**src/rtl/waveform_pkg.sv**
```systemverilog
// Shared definitions for the waveform generator: function encodings and the
// quarter-wave sine table Q[k] = round(127*sin(2*pi*k/256)), k = 0..64.
package waveform_pkg;

   localparam int PERIOD = 256;

   typedef enum logic [2:0] {
      FN_SAW_UP    = 3'b000,
      FN_SAW_DOWN  = 3'b001,
      FN_TRIANGLE  = 3'b010,
      FN_SQUARE    = 3'b011,
      FN_SINE      = 3'b100,
      FN_SINE_FULL = 3'b101,
      FN_SINE_HALF = 3'b110,
      FN_IDLE      = 3'b111
   } func_e;

   localparam logic [6:0] Q_TABLE [0:64] = '{
        7'd0,   7'd3,   7'd6,   7'd9,  7'd12,  7'd16,  7'd19,  7'd22,
       7'd25,  7'd28,  7'd31,  7'd34,  7'd37,  7'd40,  7'd43,  7'd46,
       7'd49,  7'd51,  7'd54,  7'd57,  7'd60,  7'd63,  7'd65,  7'd68,
       7'd71,  7'd73,  7'd76,  7'd78,  7'd81,  7'd83,  7'd85,  7'd88,
       7'd90,  7'd92,  7'd94,  7'd96,  7'd98, 7'd100, 7'd102, 7'd104,
      7'd106, 7'd107, 7'd109, 7'd111, 7'd112, 7'd113, 7'd115, 7'd116,
      7'd117, 7'd118, 7'd120, 7'd121, 7'd122, 7'd122, 7'd123, 7'd124,
      7'd125, 7'd125, 7'd126, 7'd126, 7'd126, 7'd127, 7'd127, 7'd127,
      7'd127
   };

endpackage

```
**src/rtl/sine_quarter_lut.sv**
```systemverilog
// Combinational signed sine S(p) in -127..127, built from the quarter table by
// mirroring the index in odd quadrants and negating in the lower half period.
module sine_quarter_lut
   import waveform_pkg::*;
(
   input  logic [7:0]        p_i,
   output logic signed [7:0] s_o
);

   logic [6:0] idx;
   logic [6:0] mag;

   always_comb begin
      // Odd quadrants read the table backwards: 64 - offset gives 64..1.
      idx = p_i[6] ? (7'd64 - {1'b0, p_i[5:0]}) : {1'b0, p_i[5:0]};
      mag = Q_TABLE[idx];
      s_o = p_i[7] ? -$signed({1'b0, mag}) : $signed({1'b0, mag});
   end

endmodule

```
**src/rtl/waveform_generator.sv**
```systemverilog
// Free-running 8-bit waveform generator: shared 8-bit phase, 256-clock period,
// shape chosen per clock by func; registered output, one clock of latency.
module waveform_generator
   import waveform_pkg::*;
(
   input  logic       clk,
   input  logic       rst,
   input  logic [2:0] func,
   output logic [7:0] wave_out
);

   logic [7:0]        phase_q, phase_d;
   logic [7:0]        wave_q, wave_d;
   logic signed [7:0] sine;
   logic [6:0]        sine_mag;
   func_e             fn;

   sine_quarter_lut u_sine (
      .p_i (phase_q),
      .s_o (sine)
   );

   assign fn = func_e'(func);

   always_comb begin
      phase_d  = (phase_q == 8'(PERIOD - 1)) ? 8'd0 : phase_q + 8'd1;
      sine_mag = sine[7] ? 7'(-sine) : sine[6:0];
      wave_d   = 8'd0;
      case (fn)
         FN_SAW_UP:    wave_d = phase_q;
         FN_SAW_DOWN:  wave_d = 8'hFF - phase_q;
         FN_TRIANGLE:  wave_d = phase_q[7] ? 8'hFF - {phase_q[6:0], 1'b0}
                                           : {phase_q[6:0], 1'b0};
         FN_SQUARE:    wave_d = phase_q[7] ? 8'd0 : 8'hFF;
         // Offset-binary: two's-complement S plus 0x80 lands in 1..255.
         FN_SINE:      wave_d = 8'h80 + $unsigned(sine);
         FN_SINE_FULL: wave_d = {sine_mag, 1'b0};
         FN_SINE_HALF: wave_d = phase_q[7] ? 8'd0 : {sine[6:0], 1'b0};
         FN_IDLE:      wave_d = 8'd0;
         default:      wave_d = 8'd0;
      endcase
   end

   always_ff @(posedge clk) begin
      if (rst) begin
         phase_q <= 8'd0;
         wave_q  <= 8'd0;
      end else begin
         phase_q <= phase_d;
         wave_q  <= wave_d;
      end
   end

   assign wave_out = wave_q;

endmodule

```
**config.mk**
```make
export PLATFORM = ihp-sg13g2
export DESIGN_NAME = waveform_generator
export DESIGN_NICKNAME = d
export VERILOG_FILES = /design/src/rtl/waveform_pkg.sv /design/src/rtl/sine_quarter_lut.sv /design/src/rtl/waveform_generator.sv
export SDC_FILE = /design/constraint.sdc
export NUM_CORES = 1
export LEC_CHECK = 0
export ABC_AREA = 1
export BUFFER_PORTS_ARGS = -buffer_cell sg13g2_buf_1
export CORE_MARGIN = 22
export CORE_UTILIZATION = 62
export DETAILED_ROUTE_END_ITERATION = 12
export PLACE_DENSITY = 0.87
export SLEW_MARGIN = 20
export SYNTH_ARGS = -nofsm -noshare
export SYNTH_HDL_FRONTEND = slang
export SYNTH_SLANG_ARGS = --single-unit
```
**constraint.sdc**
```tcl
create_clock -name clk -period 1.9 [get_ports clk]
set_input_delay 0.285 -clock clk [delete_from_list [all_inputs] [get_ports clk]]
set_output_delay 0.285 -clock clk [all_outputs]
set_load 0.1 [all_outputs]
```
# Word-level counts from Yosys, hierarchy flattened
# Memories as Yosys holds them, arrays and structs flattened.
# Cells that the tools add are included.
# W data, S select, Z words.
classes:
  n_addsub: 7
  order_cmp: 1
  n_eq_ne: 8
  n_mux: 9
  n_bitwise: 1
  n_reduce_logical: 2
op_table:
  columns: ["operator", "n"]
  rows:
  - ["$pmux W8 S8", 1]
  - ["$mux W8", 4]
  - ["$mux W7", 4]
  - ["$sub A8 B8 Y8 const A", 2]
  - ["$eq A3 B3 Y1 const B", 4]
  - ["$add A8 B1 Y8 const B", 1]
  - ["$add A8 B8 Y8 const A", 1]
  - ["$eq A8 B8 Y1 const B", 1]
  - ["$ge A8 B8 Y1 const B", 1]
  - ["$neg A7 Y8", 1]
  - ["$not A7 Y8", 1]
  - ["$neg A7 Y7", 1]
  - ["$sub A7 B6 Y7 const A", 1]
  - ["$eq A3 B2 Y1 const B", 2]
  - ["$eq A3 B1 Y1 const B", 1]
  - ["$logic_not A3 Y1", 1]
  - ["$reduce_or A2 Y1", 1]
totals:
  ff_bits: 16
  mem_bits_ro: 896
  out_inout_bits: 8
  memories: 1
memory_table:
  columns: ["memory", "words", "word_bits", "read_ports", "rd_clocked_by_memory_dff", "write_ports", "line", "text"]
  rows:
  - ["(no name shown)", 128, 7, 1, 0, 0, "sine_quarter_lut.sv:16", "mag = Q_TABLE[idx];"]

# Depth between registers and ports, before layout
# Gate-level depths: netlist (run 1).
logic_depth:
  word_depth: 11
  depth_mapped: 20
  mapped_depth_nobuf: 20

# Hierarchy
# A second synthesis (run 1) with hierarchy kept.
unflattened:
  cells_unflattened: 335
  area_unflattened_um2: 3512.6
modules_own_cells:
  columns: ["module", "instances", "cells_per_inst", "area_per_inst_um2", "seq_area_each_um2"]
  rows:
  - ["waveform_generator", 1, 153, 1965.0, 783.8]
  - ["sine_quarter_lut", 1, 182, 1547.7, 0.0]

# Worst setup path after synthesis (run 1)
# No wires, ideal clock.
synth_path:
  kind: "reg2reg"
  from: "register phase_q[1]"
  to: "register wave_q[4], in the netlist wave_out[4]"
  setup_time_ns: 0.124
  arrival_time_ns: 1.496
  required_time_ns: 1.776
  path_slack_ns: 0.280
  path_stages_with_launch: 16
  path_buffers: 1
  synth_period_minus_slack_ns: 1.620
  path_cell_list: "dfrbpq_1 -> nor2_2 -> nor2_2 -> xnor2_1 -> buf_8 -> nor2_1 -> nor2_1 -> nand3_1 -> nor2b_1 -> nor2_2 -> nand3_1 -> nand2_1 -> nand2_1 -> xnor2_1 -> nand2_1 -> a21oi_1"
synth_via:
  elab_chain_cells: 11
synth_rtl:
  columns: ["element", "line", "text"]
  rows:
  - ["from (decl)", "waveform_generator.sv:12", "logic [7:0] phase_q, phase_d;"]
  - ["from (signal assigned)", "waveform_generator.sv:49", "phase_q <= phase_d;"]
  - ["$sub A7 B6 Y7", "sine_quarter_lut.sv:15", "idx = p_i[6] ? (7'd64 - {1'b0, p_i[5:0]}) : {1'b0, p_i[5:0]};"]
  - ["$mux W7", "sine_quarter_lut.sv:15", null]
  - ["$not A7 Y8 (implied by the code)", "sine_quarter_lut.sv:16", null]
  - ["$mem_v2 Z128 W7", null, null]
  - ["$mux W7 (implied by the code) (2 in a row)", "sine_quarter_lut.sv:16", null]
  - ["$neg A7 Y8", "sine_quarter_lut.sv:17", "s_o = p_i[7] ? -$signed({1'b0, mag}) : $signed({1'b0, mag});"]
  - ["$mux W8", "sine_quarter_lut.sv:17", null]
  - ["$neg A7 Y7", "waveform_generator.sv:27", "sine_mag = sine[7] ? 7'(-sine) : sine[6:0];"]
  - ["$mux W7", "waveform_generator.sv:27", null]
  - ["$pmux W8 S8 *", "waveform_generator.sv:29", "case (fn)"]
  - ["to (signal assigned)", "waveform_generator.sv:50", "wave_q <= wave_d;"]
  - ["to (decl)", "waveform_generator.sv:13", "logic [7:0] wave_q, wave_d;"]
# Every way passes the cells marked *; elsewhere a longest branch is shown, timed or not. The select of a mux whose other input is x is not followed.
# A chain may end at the register's enable or synchronous reset.

# Final worst setup path (run 1)
layout_path:
  from: "register phase_q[1]"
  to: "register wave_q[7], in the netlist wave_out[7]"
# The elaborated chain is that of the path after synthesis.

==> flow_summary.toml, run 1 <==
[cts]
h-tree-depth = 2
numCtsBuffers = 5
cts_tree = "built"
ctsRootBufferMaster = "buf_4"
ctsHoldBuffers = 0
clk_pin_slew_ns = 0.03
clk_latency_ns = 0.18
clock_sinks = 16
clock_path_buffers = 2

[sta]
fmax_mhz = 549
fin_skew_ns = 0.00109
hold_viol_final = 0
fin_setup_tns_ns = 0
holdWs_ns = 0.322
drv_slew = 0
slew_headroom_pct = 81.0
setup_viol = 0
tightest_slew_ns = 0.477
drv_fanout = 0
post-route-period-util_pct = 95.9
rsz0062_at_grt = "true"
period_needed_ns = 1.82
setup_ws_ns = 0.0780

[route]
ant_nets = 0
via_per_inst = 6.05
vias = 2263
wl_per_cell_um = 19.5
first_pass_iters = 4
drcViolationCount = 0
wl_um = 7310
drt_iter0_drc = 204

[power_and_ir_drop]
p_per_area_nw_per_um2 = 222
seqPwrFrac_pct = 55.7
p_total_uw = 862
internal_power_uw = 636
combinationalPowerShare_pct = 24.5
p_leak_uw = 0.102
peakVddDrop_uv = 3170
pwr-share-clk_pct = 19.8
power_switching_uw = 225
switching_share_pct = 26.1

[placement]
post_dp_cell_area_um2 = 3450
portBuffers = 12
gp_congestion = 0.484
hpwl_um = 5210
pre_cts_ws_ns = 0.00894

[logic_synthesis]
synth_top_flop_cell = "dfrbpq_1"
synth_top_area_share_pct = 24.0
syn_area_um2 = 3270
yosysWarnings = 1
syn_area_per_cell_um2 = 10.9
synth_seq_cells = 16
synth_area_leaders = "dfrbpq_1 24%, nand2_1 14%, nor2_1 10%"
syn_inst = 301
synth_top_area_cell = "dfrbpq_1"
ys_seq_area_share_pct = 24.0
ys_types = 23

[die]
fp.dieW_um = 117
tapCellCount = 0
die-area_um2 = 13600
core_um2 = 5210
ios = 13
num_rows = 19
die_h_um = 117
start_util_pct = 62.7

[worst_setup_path]
worstPathRequired_ns = 1.96
cp-start-kind = "flip-flop"
path_class = "reg2reg"
ff2ff_path_depth = 17
critPathCaptureType = "flip-flop"
arrival_ns = 1.88
critical_path.max_fanout = 7

[global_route]
grt_use_total_pct = 6.81
antenna_found_initial = 0
grt_pass1_wl_um = 10800
grt_pass1_vias = 1955
grt_start_max_net_pins = 9
overflow = 0

[min_path]
min_path_type = "in2reg"
hold_depth = 2

[cells_and_area]
multi_input_area_um2 = 2220
n_antenna_cell = 0
drive_gt1_share_pct = 16.3
final_cell_mix = "53 x buf_1, 47 x nand2_1, 44 x nor2_1, 28 x inv_1, 28 x a21oi_1"
nFillCells = 259
final_nets = 381
design_area_um2 = 3880
regArea_um2 = 789
layout_commonest_cell = "buf_1"
area_growth_pct = 18.8

[run_status]
status = "finished clean"

[job]
cap_violations = 0
[worst paths after layout]
| check | start | endpoint | slack (ns) |
|---|---|---|---|
| worst min register to register | phase_q[4] | phase_q[4] | 0.38 |
| worst max-delay path | phase_q[1] | wave_out[7] | 0.08 |
| worst min-delay path | rst | wave_out[6] | 0.32 |
| worst max register to register | phase_q[1] | wave_out[7] | 0.08 |
[critical path, cell delays in order (launching register included)]
cell      delay, ns
dfrbpq_2       0.21
nor2_2         0.07
nor2_2         0.11
nand2_1        0.10
nand3_1        0.06
buf_4          0.11
buf_1          0.08
nor2_1         0.05
nor2_1         0.08
nand3_1        0.10
nor2b_1        0.09
nor2_2         0.08
nand3_1        0.13
nor2_1         0.11
nand2_2        0.08
nand2_2        0.04
nand3_1        0.09
a21oi_2        0.09
[layout make-up]
class	count	area share, %
multi-input combinational	242	57.3
timing repair buffer	63	12.8
inverter	32	4.68
tie	16	2.99
clock buffer	5	1.87
sequential	16	20.3
[registers in the layout (all words and copies together), names as in the netlist]
register / cells
phase_q: 8
wave_out: 8
[kinds of logic after synthesis]
logic type | Yosys count | synth area share, %
other cells | 1 | 0.222
flops | 16 | 24.0
xor+xnor | 13 | 5.78
compound gates | 47 | 13.6
buf+inv | 42 | 10.6
simple gates | 182 | 45.8
[Yosys cell counts, types with 6 or more instances]
| library cell | n |
|---|---|
| nand2_1 | 62 |
| nor2_1 | 47 |
| a21oi_1 | 32 |
| inv_1 | 32 |
| nand3_1 | 25 |
| dfrbpq_1 | 16 |
| nor3_1 | 13 |
| o21ai_1 | 11 |
| xnor2_1 | 10 |
| nand2_2 | 9 |
| nand2b_1 | 7 |
| nor2_2 | 7 |
| nor4_1 | 6 |
[through the flow]
| stage | std cells | utilization (%) |
|---|---|---|
| 6_report | 374 | 74.5 |
| 4_1_cts | 347 | 68.0 |
| 3_5_place_dp | 340 | 66.3 |
| 5_1_grt | 374 | 74.5 |
| 2_1_floorplan | 316 | - |
| 3_3_place_gp | 340 | 66.3 |
[what timing repair did]
action / 4_1_cts / 5_1_grt
pin swaps: 1 / 14
setup buffers: 2 / 27
resized for setup: 0 / 38
setup endpoints to repair: 1 / 6
[routing by layer]
layer   vias up  wire length, um  GRT usage (%)
Metal3      125             2860           9.96
Metal4        0              664          0.140
Metal2     1019             3780           18.3
Metal1     1119                -              -
Metal5        -                0              0
[power groups by stage]
stage	Combinational [uW]	Clock, uW	Sequential, uW
4_1_cts	176	174	479
6_report	211	170	480
2_1_floorplan	106	0	522
3_3_place_gp	172	0	483
3_5_place_dp	174	0	484
5_1_grt	228	189	481
Note: power is estimated with default switching activity, not from simulation.
==> run 2: changes to the inputs <==
--- a/config.mk
+++ b/config.mk
@@ -11,6 +11,7 @@
 export CORE_UTILIZATION = 62
 export DETAILED_ROUTE_END_ITERATION = 12
 export PLACE_DENSITY = 0.87
+export REMOVE_ABC_BUFFERS = 1
 export SLEW_MARGIN = 20
 export SYNTH_ARGS = -nofsm -noshare
 export SYNTH_HDL_FRONTEND = slang
==> run 2 against run 1 <==
Sequential power about the same; clock-buffer cell count unchanged; global-route usage shrank 0.55 points; final cell count decreased by 0.80%; first-iteration DRC count fell by 40%; clock power fell by 2%; utilization fell by 1.6 points; sequential share of layout area is 0.40 points higher; critical path depth shrank 1; clock skew up 0.0029 ns.
==> flow_summary.toml, run 2 (synthesis results as in run 1) <==
[sta]
fin_skew_ns = 0.00398
fmax_mhz = 549
setup_viol = 0
drv_fanout = 0
holdWs_ns = 0.295
fin_setup_tns_ns = 0
drv_slew = 0
period_needed_ns = 1.82
post-route-period-util_pct = 95.9
slew_headroom_pct = 82.0
tightest_slew_ns = 0.450
hold_viol_final = 0

[power_and_ir_drop]
peakVddDrop_uv = 6460
p_per_area_nw_per_um2 = 223
p_leak_uw = 0.106

[cts]
clock_sinks = 16
clk_pin_slew_ns = 0.04
numCtsBuffers = 5
cts_tree = "built"
ctsRootBufferMaster = "buf_4"
clock_path_buffers = 2
clk_latency_ns = 0.18
ctsHoldBuffers = 0
h-tree-depth = 2

[worst_setup_path]
slowest_delay_ns = 0.20
cpLargestDelayFamily = "simple AND/OR/NAND/NOR gates"
crit_chain = "nor2_2 -> nor2_2 -> nand2_2 -> nand3_1 -> nand2_1 -> nand3_1 -> nand3_1 -> nand2_1 -> nor2b_1 -> nor2_2 -> nand3_1 -> nand2_2 -> nand2_2 -> xnor2_1 -> nand2_1 -> a21oi_1"
critical_path.max_fanout = 7
critical_path_buf_inv_count = 0
critPathSlowestCell = "dfrbpq_2"
arrival_ns = 1.88
critPathCaptureType = "flip-flop"
path_class = "reg2reg"
critical_path.most_common_cell = "nand3_1"
worstPathRequired_ns = 1.96
cp-start-kind = "flip-flop"

[route]
vias = 2124
drcViolationCount = 0
drt_iter0_drc = 122
wl_um = 6330
wl_per_cell_um = 17.1
ant_nets = 0
via_per_inst = 5.73
first_pass_iters = 4

[cells_and_area]
final_cell_mix = "54 x nand2_1, 54 x buf_1, 44 x nor2_1, 31 x inv_1, 31 x a21oi_1"
area_growth_pct = 16.2
n_antenna_cell = 0
final_nets = 378
utilization_pct = 72.9
drive_gt1_share_pct = 11.6
layout.cells.non_filler = 371

[placement]
hpwl_um = 4810
dp_cells = 341
portBuffers = 12
gp_congestion = 0.481

[global_route]
grt_use_total_pct = 6.26
grt_pass1_vias = 1936
grt_pass1_wl_um = 10200
grt_start_max_net_pins = 9
antenna_found_initial = 0
overflow = 0

[die]
start_util_pct = 62.7
die-area_um2 = 13600
ios = 13
num_rows = 19
die_h_um = 117
fp.dieW_um = 117
tapCellCount = 0
core_um2 = 5210

[job]
cap_violations = 0

[run_status]
status = "finished clean"

[min_path]
min_path_type = "in2reg"
-- run 2: layer usage --
layer   GRT usage, %  up-vias  routed length (um)
Metal5             0        -                   8
Metal4             0        2                 334
Metal3          9.65       69                2690
Metal2          16.3      939                3290
Metal1             -     1114                   -
-- run 2: final timing paths --
check	start	cells after the start	to	slack, ns
min reg2reg	phase_q[4]	2	phase_q[4]	0.38
max reg2reg	phase_q[1]	16	wave_out[4]	0.08
min	rst	2	wave_out[6]	0.30
max	phase_q[1]	16	wave_out[4]	0.08
-- run 2: report_power, final --
group	switching [uW]	internal (uW)
logic	140	60.5
clock network	69.8	96.1
registers	3.66	475
-- run 2: cell type report --
| cell class | instances | area [um2] |
|---|---|---|
| flip-flops and latches | 16 | 787 |
| clock buffers | 5 | 72.6 |
| fillers | 259 | 1410 |
| multi-input cells | 242 | 2180 |
| repair buffers | 60 | 461 |
| tie cells | 16 | 116 |
| inverters | 32 | 176 |
-- run 2: repair_timing --
item | CTS | global route
setup buffers | 0 | 25
gates resized for setup | 0 | 22
endpoints found under the setup margin | 0 | 6
-- run 2: metrics by stage --
stage | power, uW | setup WS [ns] | instance area (um2)
floorplan | 619 | 0.0142 | 3200
global placement | 654 | 0.123 | 3460
detailed placement | 657 | 0.0800 | 3460
CTS | 824 | 0.0654 | 3530
global route | 882 | -0.0701 | 3800
finish | 845 | 0.0780 | 3800
==> run 3: changes to the inputs <==
==> constraint.sdc (replaced) <==
create_clock -name clk -period 1.68 [get_ports clk]
set_input_delay 0.252 -clock clk [delete_from_list [all_inputs] [get_ports clk]]
set_output_delay 0.252 -clock clk [all_outputs]
set_load 0.1 [all_outputs]
==> run 3 against run 2 <==
The flow now finishes with violations (negative setup slack); die area unchanged; combinational power up 19%; maximum frequency up 5.2%; sequential share of layout area down 0.99 points; via count about the same; clock-buffer cell count unchanged; utilization up 3.5 points.
==> flow_summary.toml, run 3 (synthesis results as in run 1) <==
[route]
drt_iter0_drc = 98
vias = 2125
via_per_inst = 5.64
first_pass_iters = 4
wl_per_cell_um = 17.6
ant_nets = 0
drcViolationCount = 0
wl_um = 6640

[sta]
slew_headroom_pct = 78.1
hold_viol_final = 0
setup_viol = 5
post-route-period-util_pct = 103
fmax_mhz = 577
drv_fanout = 0
drv_slew = 0
setup_ws_ns = -0.0523
holdWs_ns = 0.273
fin_skew_ns = 0.00188
period_needed_ns = 1.73
tightest_slew_ns = 0.549
fin_setup_tns_ns = -0.183
rsz0062_at_grt = "true"

[power_and_ir_drop]
power_switching_uw = 251
peakVddDrop_uv = 4520
seqPwrFrac_pct = 55.6
combinationalPowerShare_pct = 24.6
internal_power_uw = 719
p_per_area_nw_per_um2 = 244
switching_share_pct = 25.9
pwr-share-clk_pct = 19.8
p_leak_uw = 0.0989

[run_status]
status = "complete, but fails checks"
violations = "negative setup slack"

[job]
cap_violations = 0

[die]
fp.dieW_um = 117
ios = 13
num_rows = 19
core_um2 = 5210
die-area_um2 = 13600
die_h_um = 117
tapCellCount = 0
start_util_pct = 62.7

[worst_setup_path]
worstPathRequired_ns = 1.74
path_class = "reg2reg"
critPathCaptureType = "flip-flop"
critical_path.max_fanout = 8
arrival_ns = 1.79
cp-start-kind = "flip-flop"

[cts]
clock_path_buffers = 2
cts_tree = "built"
h-tree-depth = 2
ctsRootBufferMaster = "buf_4"
numCtsBuffers = 5
ctsHoldBuffers = 0
clk_pin_slew_ns = 0.04
clock_sinks = 16
clk_latency_ns = 0.18

[cells_and_area]
final_cell_mix = "51 x buf_1, 42 x nand2_1, 41 x nor2_1"
final_nets = 384
drive_gt1_share_pct = 19.4
layout.cells.non_filler = 377
area_growth_pct = 21.8
n_antenna_cell = 0
layout_commonest_cell = "buf_1"

[global_route]
grt_pass1_vias = 1984
antenna_found_initial = 0
grt_pass1_wl_um = 10800
grt_start_max_net_pins = 9
overflow = 0
grt_use_total_pct = 6.61

[placement]
portBuffers = 12
hpwl_um = 5050
dp_cells = 359
gp_congestion = 0.484

[min_path]
min_path_type = "in2reg"
-- run 3: cell types whose count changed in the layout (fill, tap and decap cells not counted), sizes merged --
cell	change
buf	+6
-- run 3: area by class of cell --
cell class                 count  area (um2)
clock buffer                   5        72.6
fill                         250        1230
inverter                      32         180
multi-input combinational    242        2270
sequential                    16         786
tie                           16         116
timing repair buffer          66         550
-- run 3: critical path, cell delays in order (launching register included) --
cell      delay (ns)
dfrbpq_2        0.19
nor2_2          0.15
nor2_2          0.12
xnor2_1         0.14
buf_8           0.11
nand2_1         0.07
nand3_1         0.09
a21oi_1         0.11
nor2_2          0.06
nor2_2          0.08
nand3_1         0.15
nor2_2          0.09
nand2_2         0.06
nand3_1         0.05
nand3_1         0.07
a21oi_1         0.07
-- run 3: power groups by stage --
stage / Clock [uW] / Combinational (uW) / Sequential (uW)
2_1_floorplan: 0 / 108 / 593
3_3_place_gp: 0 / 209 / 544
3_5_place_dp: 0 / 212 / 545
4_1_cts: 200 / 217 / 539
5_1_grt: 216 / 260 / 541
6_report: 192 / 238 / 540
-- run 3: final timing paths --
path / endpoint / from / slack (ns) / cells past startpoint
hold / removal: wave_out[6] / rst / 0.27 / 2
hold reg to reg: phase_q[5] / phase_q[5] / 0.40 / 2
setup / recovery: wave_out[5] / phase_q[1] / -0.05 / 15
setup reg to reg: wave_out[5] / phase_q[1] / -0.05 / 15
-- run 3: repair_timing --
action | 4_1_cts | 5_1_grt
setup buffers | 3 | 10
endpoints found under the setup margin | 5 | 13
pin swaps | 6 | 17
gates resized for setup | 3 | 40
-- run 3: routing by layer --
layer	routed length (um)	vias up	GRT usage, %
Metal4	393	0	0
Metal5	0	-	0
Metal3	2710	77	9.62
Metal1	-	1126	-
Metal2	3540	922	17.9
-- run 3: through the flow --
stage          util [%]  worst slack (ns)  cell area (um2)  total power, uW
5_1_grt            76.4            -0.208             3980             1020
6_report           76.4           -0.0523             3980              971
4_1_cts            71.7         -0.000834             3730              956
3_3_place_gp       69.8            0.0342             3630              753
2_1_floorplan         -            -0.206             3200              700
3_5_place_dp       69.8          -0.00919             3630              756
